**src/rtl/fifo_read_gray_ctrl_pkg.sv**
```systemverilog
// Shared definitions for the fifo_cdcc read-side controller: Gray-code helpers
// and the default synchronizer depth, also used by the write-side controller.
package fifo_read_gray_ctrl_pkg;

    localparam int DEFAULT_SYNC_STAGES = 2;

    // Helpers work on a 64-bit container; callers zero-extend and truncate.
    function automatic logic [63:0] bin2gray(input logic [63:0] b);
        return b ^ (b >> 1);
    endfunction

    function automatic logic [63:0] gray2bin(input logic [63:0] g);
        logic [63:0] b;
        b[63] = g[63];
        for (int i = 62; i >= 0; i--) begin
            b[i] = b[i + 1] ^ g[i];
        end
        return b;
    endfunction

endpackage

```
**src/rtl/fifo_read_gray_ctrl_if.sv**
```systemverilog
// Output word stream of the read-side controller.
// Handshake: a word transfers on a clock edge where o_valid & i_ready; once raised,
// o_valid and o_data hold until that transfer, and o_valid never depends on i_ready.
interface fifo_read_gray_ctrl_if #(
    parameter int DATA_WIDTH = 32
);
    logic [DATA_WIDTH-1:0] o_data;
    logic                  o_valid;
    logic                  i_ready;

    modport master (output o_data, output o_valid, input i_ready);
    modport slave  (input o_data, input o_valid, output i_ready);
endinterface

```
**src/rtl/fifo_read_gray_ctrl_gray_ptr_sync.sv**
```systemverilog
// Multi-flop synchronizer for a Gray-coded pointer crossing clock domains.
module fifo_read_gray_ctrl_gray_ptr_sync #(
    parameter int WIDTH  = 5,
    parameter int STAGES = 2
) (
    input  logic             clk,
    input  logic             rst_n,
    input  logic [WIDTH-1:0] i_d,
    output logic [WIDTH-1:0] o_q
);

    (* ASYNC_REG = "TRUE" *) logic [WIDTH-1:0] r_sync [STAGES];

    always_ff @(posedge clk or negedge rst_n) begin
        if (!rst_n) begin
            for (int i = 0; i < STAGES; i++) begin
                r_sync[i] <= '0;
            end
        end else begin
            r_sync[0] <= i_d;
            for (int i = 1; i < STAGES; i++) begin
                r_sync[i] <= r_sync[i - 1];
            end
        end
    end

    assign o_q = r_sync[STAGES - 1];

endmodule

```
**src/rtl/fifo_read_gray_ctrl.sv**
```systemverilog
// Read-side pointer controller of the fifo_cdcc dual-clock FIFO: drains the BRAM
// through a 2-entry skid buffer and exports its Gray tail pointer to the writer.
module fifo_read_gray_ctrl
    import fifo_read_gray_ctrl_pkg::*;
#(
    parameter int INT_FIFO_PTR_BITS_CNT = 32,
    parameter int DATA_WIDTH            = 32,
    parameter int SYNC_STAGES           = DEFAULT_SYNC_STAGES
) (
    input  logic                             rd_clk,
    input  logic                             rd_rst_n,
    output logic                             read_en,
    output logic [INT_FIFO_PTR_BITS_CNT-1:0] o_rd_intptr,
    input  logic [DATA_WIDTH-1:0]            i_rd_data,
    output logic [INT_FIFO_PTR_BITS_CNT:0]   o_rd_grayptr,
    input  logic [INT_FIFO_PTR_BITS_CNT:0]   i_wr_grayptr,
    fifo_read_gray_ctrl_if.master            o_axis,
    output logic                             o_empty,
    output logic [INT_FIFO_PTR_BITS_CNT:0]   o_rd_level
);

    localparam int PTR_W = INT_FIFO_PTR_BITS_CNT + 1;

    logic [PTR_W-1:0]      r_tail;
    logic [PTR_W-1:0]      r_rd_gray;
    logic [PTR_W-1:0]      r_level;
    logic                  r_inflight;
    logic                  r_out_valid;
    logic [DATA_WIDTH-1:0] r_out_data;
    logic                  r_skid_valid;
    logic [DATA_WIDTH-1:0] r_skid_data;

    logic [PTR_W-1:0]      w_wr_gray_s;
    logic [PTR_W-1:0]      w_wr_bin;
    logic [PTR_W-1:0]      w_tail_gray;
    logic                  w_empty;
    logic                  w_pop;
    logic [1:0]            w_occ;
    logic [1:0]            w_occ_after_pop;
    logic                  w_read_en;

    fifo_read_gray_ctrl_gray_ptr_sync #(
        .WIDTH  (PTR_W),
        .STAGES (SYNC_STAGES)
    ) u_wr_ptr_sync (
        .clk   (rd_clk),
        .rst_n (rd_rst_n),
        .i_d   (i_wr_grayptr),
        .o_q   (w_wr_gray_s)
    );

    assign w_tail_gray = PTR_W'(bin2gray(64'(r_tail)));
    assign w_wr_bin    = PTR_W'(gray2bin(64'(w_wr_gray_s)));
    assign w_empty     = (w_tail_gray == w_wr_gray_s);

    // Reads in flight count against buffer space so the skid register never overflows.
    assign w_pop           = r_out_valid & o_axis.i_ready;
    assign w_occ           = {1'b0, r_out_valid} + {1'b0, r_skid_valid} + {1'b0, r_inflight};
    assign w_occ_after_pop = w_occ - {1'b0, w_pop};
    assign w_read_en       = ~w_empty & (w_occ_after_pop < 2'd2);

    always_ff @(posedge rd_clk or negedge rd_rst_n) begin
        if (!rd_rst_n) begin
            r_tail       <= '0;
            r_rd_gray    <= '0;
            r_level      <= '0;
            r_inflight   <= 1'b0;
            r_out_valid  <= 1'b0;
            r_out_data   <= '0;
            r_skid_valid <= 1'b0;
            r_skid_data  <= '0;
        end else begin
            r_rd_gray  <= w_tail_gray;
            r_level    <= w_wr_bin - r_tail;
            r_inflight <= w_read_en;
            if (w_read_en) begin
                r_tail <= r_tail + PTR_W'(1);
            end

            // Skid word moves up on a pop; the arriving BRAM word lands behind it.
            if (w_pop) begin
                if (r_skid_valid) begin
                    r_out_data   <= r_skid_data;
                    r_skid_valid <= r_inflight;
                    if (r_inflight) begin
                        r_skid_data <= i_rd_data;
                    end
                end else begin
                    r_out_valid <= r_inflight;
                    if (r_inflight) begin
                        r_out_data <= i_rd_data;
                    end
                end
            end else if (r_inflight) begin
                if (!r_out_valid) begin
                    r_out_valid <= 1'b1;
                    r_out_data  <= i_rd_data;
                end else begin
                    r_skid_valid <= 1'b1;
                    r_skid_data  <= i_rd_data;
                end
            end
        end
    end

    assign read_en        = w_read_en;
    assign o_rd_intptr    = r_tail[INT_FIFO_PTR_BITS_CNT-1:0];
    assign o_rd_grayptr   = r_rd_gray;
    assign o_rd_level     = r_level;
    assign o_empty        = w_empty;
    assign o_axis.o_valid = r_out_valid;
    assign o_axis.o_data  = r_out_data;

endmodule

```
**src/flat_wrapper.sv**
```systemverilog
// flat-port wrapper written by rule: the top's interface ports become plain ports
module fifo_read_gray_ctrl_flat import fifo_read_gray_ctrl_pkg::*;
#(
    parameter int INT_FIFO_PTR_BITS_CNT = 32,
    parameter int DATA_WIDTH            = 32,
    parameter int SYNC_STAGES           = DEFAULT_SYNC_STAGES
)
  (rd_clk, rd_rst_n, read_en, o_rd_intptr, i_rd_data, o_rd_grayptr, i_wr_grayptr, o_empty, o_rd_level, o_axis_o_data, o_axis_o_valid, o_axis_i_ready);
  fifo_read_gray_ctrl_if #(.DATA_WIDTH(DATA_WIDTH)) o_axis_i ();
  input  logic rd_clk;
  input  logic rd_rst_n;
  output logic read_en;
  output logic [INT_FIFO_PTR_BITS_CNT-1:0] o_rd_intptr;
  input  logic [DATA_WIDTH-1:0] i_rd_data;
  output logic [INT_FIFO_PTR_BITS_CNT:0] o_rd_grayptr;
  input  logic [INT_FIFO_PTR_BITS_CNT:0] i_wr_grayptr;
  output logic o_empty;
  output logic [INT_FIFO_PTR_BITS_CNT:0] o_rd_level;
  output wire logic [$bits(o_axis_i.o_data)-1:0] o_axis_o_data;
  output wire logic [$bits(o_axis_i.o_valid)-1:0] o_axis_o_valid;
  input wire logic [$bits(o_axis_i.i_ready)-1:0] o_axis_i_ready;
  assign o_axis_o_data = o_axis_i.o_data;
  assign o_axis_o_valid = o_axis_i.o_valid;
  assign o_axis_i.i_ready = o_axis_i_ready;
  fifo_read_gray_ctrl #(.INT_FIFO_PTR_BITS_CNT(INT_FIFO_PTR_BITS_CNT), .DATA_WIDTH(DATA_WIDTH), .SYNC_STAGES(SYNC_STAGES)) u_core (.rd_clk(rd_clk), .rd_rst_n(rd_rst_n), .read_en(read_en), .o_rd_intptr(o_rd_intptr), .i_rd_data(i_rd_data), .o_rd_grayptr(o_rd_grayptr), .i_wr_grayptr(i_wr_grayptr), .o_axis(o_axis_i), .o_empty(o_empty), .o_rd_level(o_rd_level));
endmodule
```
**config.mk**
```make
export PLATFORM = ihp-sg13g2
export DESIGN_NAME = fifo_read_gray_ctrl_flat
export DESIGN_NICKNAME = d
export VERILOG_FILES = /design/src/rtl/fifo_read_gray_ctrl_pkg.sv /design/src/rtl/fifo_read_gray_ctrl_if.sv /design/src/rtl/fifo_read_gray_ctrl_gray_ptr_sync.sv /design/src/rtl/fifo_read_gray_ctrl.sv /design/src/flat_wrapper.sv
export SDC_FILE = /design/constraint.sdc
export NUM_CORES = 1
export LEC_CHECK = 0
export ABC_AREA = 1
export ABC_CLOCK_PERIOD_IN_PS = 8950
export BUFFER_PORTS_ARGS = -buffer_cell sg13g2_buf_4
export CAP_MARGIN = 15
export CORE_ASPECT_RATIO = 1.25
export CORE_MARGIN = 20
export CORE_UTILIZATION = 30
export DETAILED_ROUTE_END_ITERATION = 6
export PLACE_DENSITY = 0.46
export SLEW_MARGIN = 20
export SYNTH_ARGS = -nofsm -noshare
export SYNTH_HDL_FRONTEND = slang
export SYNTH_SLANG_ARGS = --single-unit
```
**constraint.sdc**
```tcl
create_clock -name rd_clk -period 8.95 [get_ports rd_clk]
set_input_delay 0.895 -clock rd_clk [delete_from_list [all_inputs] [get_ports rd_clk]]
set_output_delay 0.895 -clock rd_clk [all_outputs]
set_load 0.01 [all_outputs]
```
# == Word-level counts from Yosys, hierarchy flattened ==
# Cells that the tools add are included.
# op_classes
addsub,5
order_cmp,1
n_eq_ne,5
muxes,16
bitwise_logic,36
reduce_logical,7
# op_table
op,count
$mux 32,9
$add 33x1->33 const B,1
$eq 33x33->1,1
$sub 33x33->33,1
$xor 33x32->33,1
$xor 1x1->1,32
$mux 1,7
$reduce_bool 2->1,3
$ne 2x1->1 const B,2
$ne 2x2->1 const B,2
$reduce_and 2->1,2
$reduce_and 4->1,1
$reduce_and 3->1,1
$add 1x1->2,1
$add 2x1->2,1
$and 1x1->1,2
$lt 2x2->1 const B,1
$sub 2x1->2,1
$not 1->1,1
# totals
ff_bits,232
elab_cells,80

# == Logic depth before layout (Yosys ltp) ==
# Gate-level depths: netlist (run 1).
# logic_depth
ltp_word,33
depth_mapped,90
ltp_nobuf,90

# == Cells and area by module ==
# A second synthesis (run 1) with hierarchy kept.
# unflattened
cells_unflattened,1177
hier_area_um2,20148.9
# by_module_without_submodules
module,n_inst,cells_per_inst,area_each_um2,seq_area_each_um2
fifo_read_gray_ctrl,1,1078,16676.2,8132.1
fifo_read_gray_ctrl_gray_ptr_sync,1,99,3472.8,3233.3

# == Worst setup path before layout (run 1) ==
# Ideal clock, no wire load.
# synth_path
kind,reg-to-reg
startpoint,"register u_core.u_wr_ptr_sync.r_sync, in the netlist u_core.u_wr_ptr_sync.o_q[32]"
endpoint,register u_core.r_level[27] (netlist: u_core.o_rd_level[27])
setup_ns,0.118
arrival_ns,4.914
setup_slack_ns,3.918
stages_incl_launch_ff,60
path_buffers,0
period_less_slack_ns,5.032
cell_sequence,dfrbpq_1 > inv_2 > nand2_2 > nand2_2 > nand2_2 > nand3_1 > nand3_1 > nand3_1 > nand3_1 > nand3_1 > nand3_1 > nand3_1 > nand3_1 > nand3_1 > nand3_1 > nand3_1 > nand3_1 > nand3_1 > [24 not listed] > nand3_1 > nand2_2 > nand3_1 > nand2_2 > nand2_2 > nand2_2 > nand3_1 > nand2_2 > nand3_1 > nand2_2 > nand3_1 > nand2_2 > nand2_2 > nand2b_2 > nand2_2 > nand2_1 > nand2_2 > nand2_2
# synth_between
elab_chain_cells,33
# synth_lines
item,line,text
start: declaration,fifo_read_gray_ctrl_gray_ptr_sync.sv:12,"(* ASYNC_REG = ""TRUE"" *) logic [WIDTH-1:0] r_sync [STAGES];"
start signal: indexed assignment,fifo_read_gray_ctrl_gray_ptr_sync.sv:22,r_sync[i] <= r_sync[i - 1];
$xor 1x1->1 (*) (5 in series),fifo_read_gray_ctrl_pkg.sv:16,b[i] = b[i + 1] ^ g[i];
$xor 1x1->1 (27 in series),fifo_read_gray_ctrl_pkg.sv:16,
$sub 33x33->33 (*),fifo_read_gray_ctrl.sv:74,r_level <= w_wr_bin - r_tail;
end signal: assignment,fifo_read_gray_ctrl.sv:74,
end: declaration,fifo_read_gray_ctrl.sv:26,logic [PTR_W-1:0] r_level;
# Every way passes the cells marked *; elsewhere a longest branch is shown, timed or not.
# A chain may end at the register's enable or synchronous reset.

# == Worst setup path after layout (run 1) ==
# layout_path
startpoint,"register u_core.u_wr_ptr_sync.r_sync, in the netlist u_core.u_wr_ptr_sync.o_q[32]"
endpoint,register u_core.r_level[31] (netlist: u_core.o_rd_level[31])
# layout_between
elab_chain_cells,33
# layout_lines
item,line
$xor 1x1->1 (*),fifo_read_gray_ctrl_pkg.sv:16
$xor 1x1->1 (31 in series),fifo_read_gray_ctrl_pkg.sv:16
$sub 33x33->33 (*),fifo_read_gray_ctrl.sv:74
# Marked as above.

==> results of run 1 <==
## per-layer routing
metal,vias up,share of wire (%)
Metal5,-,0.0047
Metal2,3581,52
Metal1,4422,-
Metal4,2,1.5
Metal3,65,47
## area by class of cell
cell class                 instances  share of cell area, %
sequential                       232                   46.4
multi-input combinational        747                   28.5
timing repair buffer             265                   13.8
clock buffer                      41                   7.60
inverter                         163                   3.64
## power breakdown
group          switching, mW  total, mW  internal [mW]
sequential            0.0785       1.79           1.71
combinational          0.399      0.729          0.330
clock                  0.317      0.986          0.666
total                  0.795       3.51           2.71
## worst register-to-register path, delay by kind of cell, from the launching register on
kind	cells	stage delay, ns
and+or+nand+nor	59	5.41
DFF	1	0.22
xor gates and xnor gates	1	0.14
buffers and inverters	1	0.04
## kinds of logic after synthesis
kind of cell | after synthesis | share of synthesized area, %
AND/OR/NAND/NOR | 503 | 21.3
XOR/XNOR | 89 | 6.49
multiplexers | 1 | 0.0912
AO/OA/AOI/OAI | 154 | 7.13
flip-flops | 232 | 57.1
buffers and inverters | 241 | 7.84
## Yosys cell counts (6+ instances only)
cell             number  area, um2
sg13g2_nand2_2       86        936
sg13g2_nor2_1       197       1430
sg13g2_inv_1        161        876
sg13g2_nor2b_1       20        181
sg13g2_buf_1         70        508
sg13g2_nand2b_1      15        136
sg13g2_xor2_1        30        435
sg13g2_nor4_1         7       76.2
sg13g2_xnor2_1       59        856
sg13g2_a22oi_1        6       65.1
sg13g2_dfrbpq_1     232      11400
sg13g2_o21ai_1       17        154
sg13g2_a21oi_1      129       1170
sg13g2_nand3_1       58        526
sg13g2_nand2b_2       6       87.1
sg13g2_nand2_1       92        668
sg13g2_nor3_1        13        118
## per-stage QoR
step	worst slack (ns)	hold WS, ns	std cells	util [%]
global placement	3.12	0.184	1407	34.7
detailed placement	3.00	0.184	1407	34.7
finish	3.04	0.190	1448	37.5
floorplan	3.92	0.184	1220	-
global route	2.27	0.186	1448	37.5
CTS	3.00	0.188	1448	37.5
## worst paths after layout
kind                                                                start  depth (start not counted)  slack [ns]                                     end
worst max-delay path               u_core.u_wr_ptr_sync.o_q[32]$_DFF_PN0_                         61        3.04         u_core.o_rd_level[31]$_DFF_PN0_
worst min-delay path            u_core.u_wr_ptr_sync.r_sync[51]$_DFF_PN0_                          0        0.19  u_core.u_wr_ptr_sync.o_q[18]$_DFF_PN0_
worst max register to register     u_core.u_wr_ptr_sync.o_q[32]$_DFF_PN0_                         61        3.04         u_core.o_rd_level[31]$_DFF_PN0_
worst min register to register  u_core.u_wr_ptr_sync.r_sync[51]$_DFF_PN0_                          0        0.19  u_core.u_wr_ptr_sync.o_q[18]$_DFF_PN0_
max in group asynchronous                                        rd_rst_n                          9        6.18          u_core.o_rd_level[4]$_DFF_PN0_
min in group asynchronous                                        rd_rst_n                          2        1.05      u_core.r_skid_data[29]$_DFFE_PN0P_
## registers in the layout, indices dropped and copies added (netlist names), 32 cells and up
signal / cells
u_core.o_rd_grayptr: 33
u_core.o_rd_level: 33
u_core.r_tail: 33
u_core.u_wr_ptr_sync.o_q: 33
u_core.u_wr_ptr_sync.r_sync: 33
u_core.o_axis.o_data: 32
u_core.r_skid_data: 32
==> summary by stage, run 1 <==
Run status
The run finished with clean final reports.

Setup path
For this design, the slowest cell found on the critical path is sg13g2_dfrbpq_1. The critical path is of the flop to flop type. The buffers plus inverters on the worst setup path is 1. STA classifies the critical path endpoint as a flop. The worst path arrival time is 6.05 ns.

The largest single stage delay on the critical path is 0.22 ns. The most frequent cell on the critical path is sg13g2_nand3_1. The dominant delay contributor by cell family on the critical path is simple AND/OR/NAND/NOR gates. The largest fanout of any net on the critical path is 3. The worst setup path is launched from a flop. At the worst endpoint, the required time is 9.09 ns.

Timing
Adding up every negative setup slack in the final design gives 0 ns. The max-slew violation count is 0. Clock skew on the completed layout was measured at between 0.007 and 0.008 ns. For this run, the top clock speed supported by timing is 169 MHz.

Setup repair after global routing left no endpoint under its margin. The relative slew slack is 88.4%. The worst path uses 66.0% of the clock period. The final period demand of the worst path is 5.91 ns. For the pin with the worst max-slew slack, the measured transition is 0.292 ns.

The final-report hold violation count is 0. The max-fanout violation count is 0. Setup violations remaining at the end of the flow were counted as 0.

Detailed routing
The detailed-route wire length per cell is 29.1 um. The count of nets left with antenna violations once routing finished came out at 0. The count of routing violations after the opening detailed-route iteration is 300.

The length of routed wiring on Metal2 is 21700 um. Summed over all layers, the routed wires come to around 42000 um. The via density per instance is 5.57.

The first-pass iteration count of the detailed router is 4. After detailed routing, the number of remaining DRC violations is 0. The sum of Metal3 wire segment lengths after detailed routing is 19800 um.

The final route contains 8070 vias. Wire segments on Metal4 add up to 616 um in the final route.

Power and ir drop
For this design the static power due to leakage is 2700 nW. VDD sags by at most 2060 uV. The power per unit of standard cell area is 143 nW/um2. The overall power is 3.51 mW.

Clocking
The maximum root-to-sink buffer count is 3. The clock slew at the register clock pins of the worst setup and hold paths is 0.02 ns. The number of buffers created by CTS is 38. The clock network latency to the later pin of the worst-skew pair is 0.26 ns.

The total number of clock tree sinks is 232. In this run the clock root is driven by a sg13g2_buf_16. After clock tree synthesis, the repair step resized 0 gates.

Post-CTS timing repair inserted 0 buffers for setup. The H-tree was split into 3 levels. TritonCTS built the clock tree.

The hold buffer count at cts is 0.

Place
Summing all placed instances gives a cell area of approximately 23000 um2. The total half-perimeter wirelength after legalization and detailed placement is 34700 um. Routability-driven placement finished with a final weighted congestion of approximately 0.53. The count of input and output buffers is 200.

Global route
For this run the aggregate overflow at the end of global routing stands at 0. The first global-routing pass estimated approximately 63000 um of wire. The Metal2 track utilization from global routing is 14.8%. Global routing consumed, on the Metal3 layer, 10.7% of the routing resources.

For this run, global-route usage on Metal4 was measured as 0%. Global routing used 6.27% of the available tracks across all layers. The global routing stage identified its most utilized layer as Metal2. The via count of the first global-routing pass is 8703. The number of antenna violations at the first check in global routing came to 1.

Entering global routing, the biggest net connects 9 pins.

Yosys
The synthesized flop and latch total is 232. Synthesis instantiated 24 different standard cells from the library. The share of the Yosys chip area taken by registers is a little under three fifths. For this run, the number of Yosys warnings is 1. The number of nets in the synthesized netlist is 1288. The cell area that synthesis handed to floorplanning was 19900 um2. The most used flip-flop cell after synthesis is sg13g2_dfrbpq_1.

A synthesized cell averages between 15 and 20 um2. The synthesized netlist cell count is 1220.

Finish
Leaving out fill and tap cells, the most frequent cells in the layout are sg13g2_dfrbpq_1, sg13g2_buf_4, sg13g2_nor2_1, sg13g2_inv_1, sg13g2_a21oi_1. In the final layout, the multi-input gates occupy 6980 um2. From synthesis to final layout, the design area changed by 22.9%. The total of fill cells in the finished design is slightly above 4000.

The net count of the finished layout is between 1500 and 2000. The proportion of layout cells with a drive suffix above 1 is 23.1%. The footprint of the flip-flops and latches is approximately 11000 um2.

0 antenna diodes ended up in the layout. The final non-filler cell area is 24500 um2. The commonest non-fill, non-tap cell in the layout is sg13g2_dfrbpq_1.

Hold path
The class of the worst hold path is flop to flop.

Floorplan
The initial cell density of the core is 30.5%. After floorplanning, the core was divided into between 70 and 80 placement rows. The die area is 88700 um2. During I/O placement, the number of pins put on the boundary was 201. The flow inserted 0 tap cells. The horizontal die dimension is 270 um. From bottom edge to top edge, the die measures 328 um. The floorplan step defined a core boundary enclosing 65200 um2.

Job
The max-cap check violation count is 0.
(Power assumes the default switching activity.)
==> inputs of run 2 (changes only) <==
ABC_CLOCK_PERIOD_IN_PS = 6200   (was 8950)
clock period = 6.2 ns   (was 8.95 ns; I/O delays follow)
==> run 2 against run 1 <==
Net effect: wire length is 1.4% higher; sequential power up 45%; non-clock buffer count grew 31; combinational power is 48% higher; critical path depth is 10 higher; flip-flop and latch count stayed put; final area grew 1.1%; largest cell class unchanged.
==> summary by stage, run 2 (same netlist as run 1, synthesis figures left out) <==
Run status
The flow ran to the end, and the final reports show no timing, DRC or antenna violations.

Timing
The post-route worst setup slack is 0.510 ns (-2.53 ns). The max-slew violation count is 0 (unchanged). The max-fanout violation count is 0 (unchanged).

The final-report hold violation count is 0 (unchanged). The final setup violation count is 0 (unchanged). The final period demand of the worst path was 5.69 ns (-0.220 ns). The share of the clock period used by the worst path after layout is 91.8% (+26 points). The achievable frequency is 176 MHz (+3.9%). Setup repair after global routing could not meet its margin everywhere. The clock tree skew after final layout is 0.00581 ns (-0.00153 ns). The aggregate negative setup slack is 0 ns (unchanged). The transition at the pin with the smallest max-transition slack is 0.345 ns (+0.0529 ns). The relative slew slack was 86.3% (-2.1 points).

Finish
The count of antenna diodes in the layout was 0 (unchanged). In the layout the commonest cells are sg13g2_dfrbpq_1, sg13g2_buf_4, sg13g2_nor2_1, sg13g2_inv_1, sg13g2_a21oi_1. The number of nets in the finished design was 1546 (+2.0%). The utilization after layout came to 38.0% (+0.42 points). The final non-filler cell area is 24700 um2 (+1.1%).

The growth of design area from synthesis to finish is 24.3%. The commonest non-fill, non-tap cell in the layout is sg13g2_dfrbpq_1. The proportion of layout cells with a drive suffix above 1 is 23.5% (+0.39 points).

Hold path
In this run the worst hold path is classified as flop to flop. The startpoint identified for the worst hold timing path is u_core.u_wr_ptr_sync.r_sync[44]$_DFF_PN0_. The worst min-delay path endpoint is u_core.u_wr_ptr_sync.o_q[11]$_DFF_PN0_. The depth of the worst hold-timing path is 0 (unchanged).

Setup path
The launch instance of the worst register-to-register path is u_core.u_wr_ptr_sync.o_q[31]$_DFF_PN0_. Among the stages of the critical path, the cell type that occurs most often is sg13g2_nand2_2. The buffers plus inverters on the worst setup path came to 1 (unchanged). The largest stage delay on the critical path is 0.19 ns (-0.03 ns). The dominant delay contributor by cell family on the critical path is simple AND/OR/NAND/NOR gates. The worst setup path is of the flop to flop kind. In this run the critical register-to-register path is captured at u_core.o_rd_level[29]$_DFF_PN0_.

The largest fanout of any net on the critical path is 3 (unchanged). The required time reported for the critical path endpoint is 6.32 ns (-2.77 ns). On the critical path, the stage with the largest delay is an instance of sg13g2_dfrbpq_2.

The type of element capturing the critical path is a flop. The worst-case register-to-register setup slack is 0.51 ns (-2.53 ns). The worst setup path is launched from a flop. The worst path arrival time is 5.81 ns (-0.24 ns). The count of cells along the worst register-to-register path is 71 (+16%).

Clocking
The clock slew at the register clock pins of the worst setup and hold paths came to 0.03 ns (about the same). The number of buffers created by CTS came to 38 (unchanged). The clock tree from TritonCTS is built. The H-tree depth is 3 (unchanged). The clock network latency to the later pin of the worst-skew pair came to 0.26 ns (about the same). The cell sitting at the root of the clock tree is a sg13g2_buf_16. The total number of clock tree sinks came to 232 (unchanged).

The hold buffer count at cts was 0 (unchanged). The maximum root-to-sink buffer count is 3 (unchanged).

Detailed routing
The Metal4 wire length came to 404 um (-34%). The detailed-route wire length per cell is 28.9 um (-0.76%). The total length of routed wires came to 42800 um (+1.4%). The sum of Metal3 wire segment lengths after detailed routing was 19900 um (+0.67%).

The length of routed wiring on Metal2 came to 22400 um (+3.0%). The antenna violation net count after detailed routing came to 0 (unchanged). The via density per instance is 5.49 (-1.6%).

The total number of vias is 8115 (+0.56%). The count of routing violations after the opening detailed-route iteration is 358 (+19%). The count of unresolved DRC violations after routing was 0 (unchanged). The first-pass iteration count of the detailed router is 4 (unchanged).

Floorplan
The horizontal die dimension is 270 um (unchanged). The vertical die dimension is 328 um (unchanged). The number of tap instances came to 0 (unchanged). The initial cell density of the core came to 30.5% (unchanged). The core box area is 65200 um2 (unchanged). The total number of placement rows is 75 (unchanged). The count of boundary I/O pins was 201 (unchanged). The die area was 88700 um2 (unchanged).

Place
The count of input and output buffers is 200 (unchanged). The total half-perimeter wirelength after legalization and detailed placement is 34700 um (about the same). The placed standard-cell area is 22600 um2 (about the same).

The final weighted congestion of routability-driven global placement is 0.534 (+0.19%). The setup slack at placement is 0.275 ns (-2.73 ns).

Power and ir drop
The leakage power of the design is 2690 nW (-0.46%). The overall power is 5.09 mW (+45%). The largest vdd supply drop came to 5840 uV (+180%). The power per unit of standard cell area is 206 nW/um2 (+44%).

Global route
The wire length of the first global-routing pass came to 63300 um (+0.69%). The all-layer global routing usage is 6.34% (+0.068 points). The pin count of the biggest net entering global routing is 9 (unchanged). The via count of the first global-routing pass is 8685 (-0.21%). The sum of overflow across all layers after global routing came to 0 (unchanged). The number of antenna violations at the first check in global routing is 0 (-1).

Job
The max-cap check violation count is 0 (unchanged).
-- run 2: cell types whose count changed in the layout (fill, tap and decap cells not counted) --
cell and change:
sg13g2_buf_1 +31, sg13g2_dfrbpq_1 -2, sg13g2_dfrbpq_2 +2, sg13g2_nand2_1 -10, sg13g2_nand2_2 +10, sg13g2_nor3_1 -1
sg13g2_nor3_2 +1
-- run 2: final cells by class --
cell class,count,area (um2)
fill,4128,40400
sequential,232,11400
multi-input combinational,747,7020
timing repair buffer,296,3600
clock buffer,41,1860
inverter,163,891
-- run 2: worst max path at each step --
stage | end | slack, ns | depth (start not counted) | startpoint
global route | u_core.o_rd_level[29]$_DFF_PN0_ | -0.21 | 66 | u_core.u_wr_ptr_sync.o_q[32]$_DFF_PN0_
detailed placement | u_core.o_rd_level[29]$_DFF_PN0_ | 0.28 | 56 | u_core.u_wr_ptr_sync.o_q[32]$_DFF_PN0_
CTS | u_core.o_rd_level[31]$_DFF_PN0_ | 0.27 | 59 | u_core.u_wr_ptr_sync.o_q[32]$_DFF_PN0_
floorplan | u_core.o_rd_level[27]$_DFF_PN0_ | 1.17 | 59 | u_core.u_wr_ptr_sync.o_q[32]$_DFF_PN0_
global placement | u_core.o_rd_level[31]$_DFF_PN0_ | 0.36 | 59 | u_core.u_wr_ptr_sync.o_q[32]$_DFF_PN0_
finish | u_core.o_rd_level[29]$_DFF_PN0_ | 0.51 | 71 | u_core.u_wr_ptr_sync.o_q[31]$_DFF_PN0_
-- run 2: worst register-to-register path: cells and delay by family, from the launching register on --
family                 cells  stage delay (ns)
buffers and inverters      1             0.04
flip-flops                 1             0.19
XOR/XNOR                   2             0.27
AND/OR/NAND/NOR           68             5.08
-- run 2: where the power goes --
group          total [mW]  internal (mW)  switching [mW]
Combinational        1.08          0.491           0.586
Sequential           2.59           2.47           0.115
Clock                1.42          0.962           0.460
Total                5.09           3.92            1.16
-- run 2: stage by stage --
stage | instances | hold WS, ns
after floorplan | 1220 | 0.184
after global placement | 1408 | 0.184
after detailed placement | 1408 | 0.184
after CTS | 1449 | 0.190
after global routing | 1479 | 0.189
final | 1479 | 0.190
-- run 2: routing by layer --
layer	global-route usage [%]	vias up	share of wire [%]
Metal2	14.9	3577	52
Metal4	0.0534	0	0.94
Metal3	10.8	61	47
Metal1	-	4477	-
Metal5	0	-	0
-- run 2: timing repair --
action,CTS,global route
endpoints found under the setup margin,0,17
setup buffers,0,30
gates resized for setup,0,13
==> inputs of run 3 (changes only) <==
PLACE_DENSITY = default   (was 0.46)
PLACE_DENSITY_LB_ADDON = 0.12   (was default)
==> run 3 against run 2 <==
Net effect: count of clock-buffer cells in the layout unchanged; first-iteration DRC count is 18% lower; utilization grew 0.36 points; critical endpoint is now u_core.o_rd_level[0]$_DFF_PN0_; global-route usage about the same; clock power hardly changed; hold slack got worse by 0.0042 ns; highest routed layer unchanged; critical path type unchanged.
==> summary by stage, run 3 (same netlist as run 1, synthesis figures left out) <==
Run status
The run finished with clean final reports.

Finish
Leaving out fill and tap cells, the most frequent cells in the layout are sg13g2_dfrbpq_1, sg13g2_buf_4, sg13g2_nor2_1, sg13g2_inv_1, sg13g2_a21oi_1. The post-route non-filler standard cell count is 1510 (+2.1%). The number of nets in the finished design is 1577 (+2.0%). The count of antenna diodes in the layout is 0 (unchanged). The commonest non-fill, non-tap cell in the layout is sg13g2_dfrbpq_1.

From synthesis to final layout, the design area changed by 25.5%. The proportion of layout cells with a drive suffix above 1 is 23.1% (-0.42 points).

Setup path
The largest stage delay on the critical path is 0.20 ns (about the same). The most frequent cell on the critical path is sg13g2_nand2_2. The buffers plus inverters on the worst setup path came to 28 (+27).

The type of element capturing the critical path is a flop. The worst setup path is of the flop to flop kind. The critical path launch point type is a flop. The dominant delay contributor by cell family on the critical path is simple AND/OR/NAND/NOR gates. The highest-delay cell along the critical path is sg13g2_dfrbpq_2. The required time reported for the critical path endpoint is 6.33 ns (about the same). The largest fanout of any net on the critical path was 3 (unchanged). The worst path arrival time is 6.04 ns (+0.23 ns).

Timing
The max-fanout violation count is 0 (unchanged). The achievable frequency is 169 MHz (-3.8%). The final setup violation count is 0 (unchanged). The worst hold margin is 0.186 ns (-0.00421 ns).

The share of the clock period used by the worst path after layout is 95.4% (+3.6 points). The max-slew violation count is 0 (unchanged). The post-route worst setup slack is 0.287 ns (-0.223 ns). Setup repair after global routing could not meet its margin everywhere.

The transition at the pin with the smallest max-transition slack came to 0.307 ns (-0.0382 ns). The final period demand of the worst path is 5.91 ns (+0.223 ns). The clock tree skew after final layout is 0.00539 ns (-0.000420 ns). The relative slew slack is 87.8% (+1.5 points). The final-report hold violation count is 0 (unchanged).

Floorplan
The count of boundary I/O pins is 201 (unchanged). The initial cell density of the core was 30.5% (unchanged). The core box area is 65200 um2 (unchanged).

The number of tap instances was 0 (unchanged). The total number of placement rows is 75 (unchanged). The horizontal die dimension is 270 um (unchanged). The vertical die dimension is 328 um (unchanged). The die area came to 88700 um2 (unchanged).

Place
The setup slack at placement is 0.208 ns (-0.0672 ns). The total half-perimeter wirelength after legalization and detailed placement is 34900 um (+0.69%). The number of cells in the design after placement was 1411 (+0.21%). The count of input and output buffers came to 200 (unchanged). The final weighted congestion of routability-driven global placement is 0.522 (-2.3%).

Detailed routing
The count of routing violations after the opening detailed-route iteration is 295 (-18%). The total number of vias is 8206 (+1.1%). The Metal4 wire length came to 782 um (+94%). The total length of routed wires was 43200 um (+1.1%).

The count of unresolved DRC violations after routing is 0 (unchanged). The sum of Metal3 wire segment lengths after detailed routing came to 19000 um (-4.9%). The length of routed wiring on Metal2 was 23500 um (+4.8%). The detailed-route wire length per cell is 28.6 um (-0.98%). The antenna violation net count after detailed routing is 0 (unchanged).

The first-pass iteration count of the detailed router is 4 (unchanged). The via density per instance is 5.43 (-0.95%).

Power and ir drop
The leakage power of the design was 2680 nW (about the same). The largest vdd supply drop was 3480 uV (-40%). The overall power is 5.12 mW (+0.58%). The power per unit of standard cell area came to 205 nW/um2 (-0.35%).

Global route
The all-layer global routing usage was 6.31% (-0.025 points). The number of antenna violations at the first check in global routing is 0 (unchanged). The sum of overflow across all layers after global routing is 0 (unchanged). The wire length of the first global-routing pass is 62700 um (-0.84%). The via count of the first global-routing pass is 8729 (+0.51%). The pin count of the biggest net entering global routing is 9 (unchanged).

Clocking
The clock tree from TritonCTS is built. CTS placed an instance of sg13g2_buf_16 at the clock tree root. The H-tree depth is 3 (unchanged). The hold buffer count at cts is 0 (unchanged). The maximum root-to-sink buffer count was 3 (unchanged). The clock network latency to the later pin of the worst-skew pair is 0.26 ns (about the same). The clock slew at the register clock pins of the worst setup and hold paths is 0.03 ns (about the same). The total number of clock tree sinks was 232 (unchanged). The number of buffers created by CTS is 38 (unchanged).

Hold path
In this run the worst hold path is classified as flop to flop.

Job
The max-cap check violation count is 0 (unchanged).
run 3: what timing repair did:
item	CTS	global route
setup buffers	0	59
endpoints found under the setup margin	0	15
gates resized for setup	0	15
run 3: layout make-up:
type,count,area (um2)
Fill cell,4082,40200
Sequential cell,232,11400
Multi-Input combinational cell,747,7030
Timing Repair Buffer,327,3820
Clock buffer,41,1860
Inverter,163,894
run 3: worst paths after layout:
path	start	to	slack, ns	depth (start not counted)
setup reg to reg	u_core.u_wr_ptr_sync.o_q[32]$_DFF_PN0_	u_core.o_rd_level[0]$_DFF_PN0_	0.29	78
hold reg to reg	u_core.u_wr_ptr_sync.r_sync[55]$_DFF_PN0_	u_core.u_wr_ptr_sync.o_q[22]$_DFF_PN0_	0.19	0
max in group asynchronous	rd_rst_n	u_core.r_tail[8]$_DFFE_PN0P_	4.17	7
min in group asynchronous	rd_rst_n	u_core.r_skid_data[27]$_DFFE_PN0P_	0.58	1
setup / recovery	u_core.u_wr_ptr_sync.o_q[32]$_DFF_PN0_	u_core.o_rd_level[0]$_DFF_PN0_	0.29	78
hold / removal	u_core.u_wr_ptr_sync.r_sync[55]$_DFF_PN0_	u_core.u_wr_ptr_sync.o_q[22]$_DFF_PN0_	0.19	0
run 3: stage by stage:
| stage | cell area [um2] | utilization (%) | TNS (ns) |
|---|---|---|---|
| 2_1_floorplan | 19900 | - | 0 |
| 3_3_place_gp | 22600 | 34.7 | 0 |
| 3_5_place_dp | 22600 | 34.7 | 0 |
| 4_1_cts | 24500 | 37.6 | 0 |
| 5_1_grt | 25000 | 38.3 | -1.45 |
| 6_report | 25000 | 38.3 | 0 |
run 3: power by group:
group / internal (mW) / switching [mW]
clock: 0.962 / 0.462
sequential: 2.47 / 0.117
combinational: 0.508 / 0.594
run 3: routing by layer:
| layer | track usage, % | part of all wire, % |
|---|---|---|
| Metal5 | 0 | 0 |
| Metal4 | 0.0728 | 1.8 |
| Metal3 | 10.2 | 44 |
| Metal2 | 15.5 | 54 |
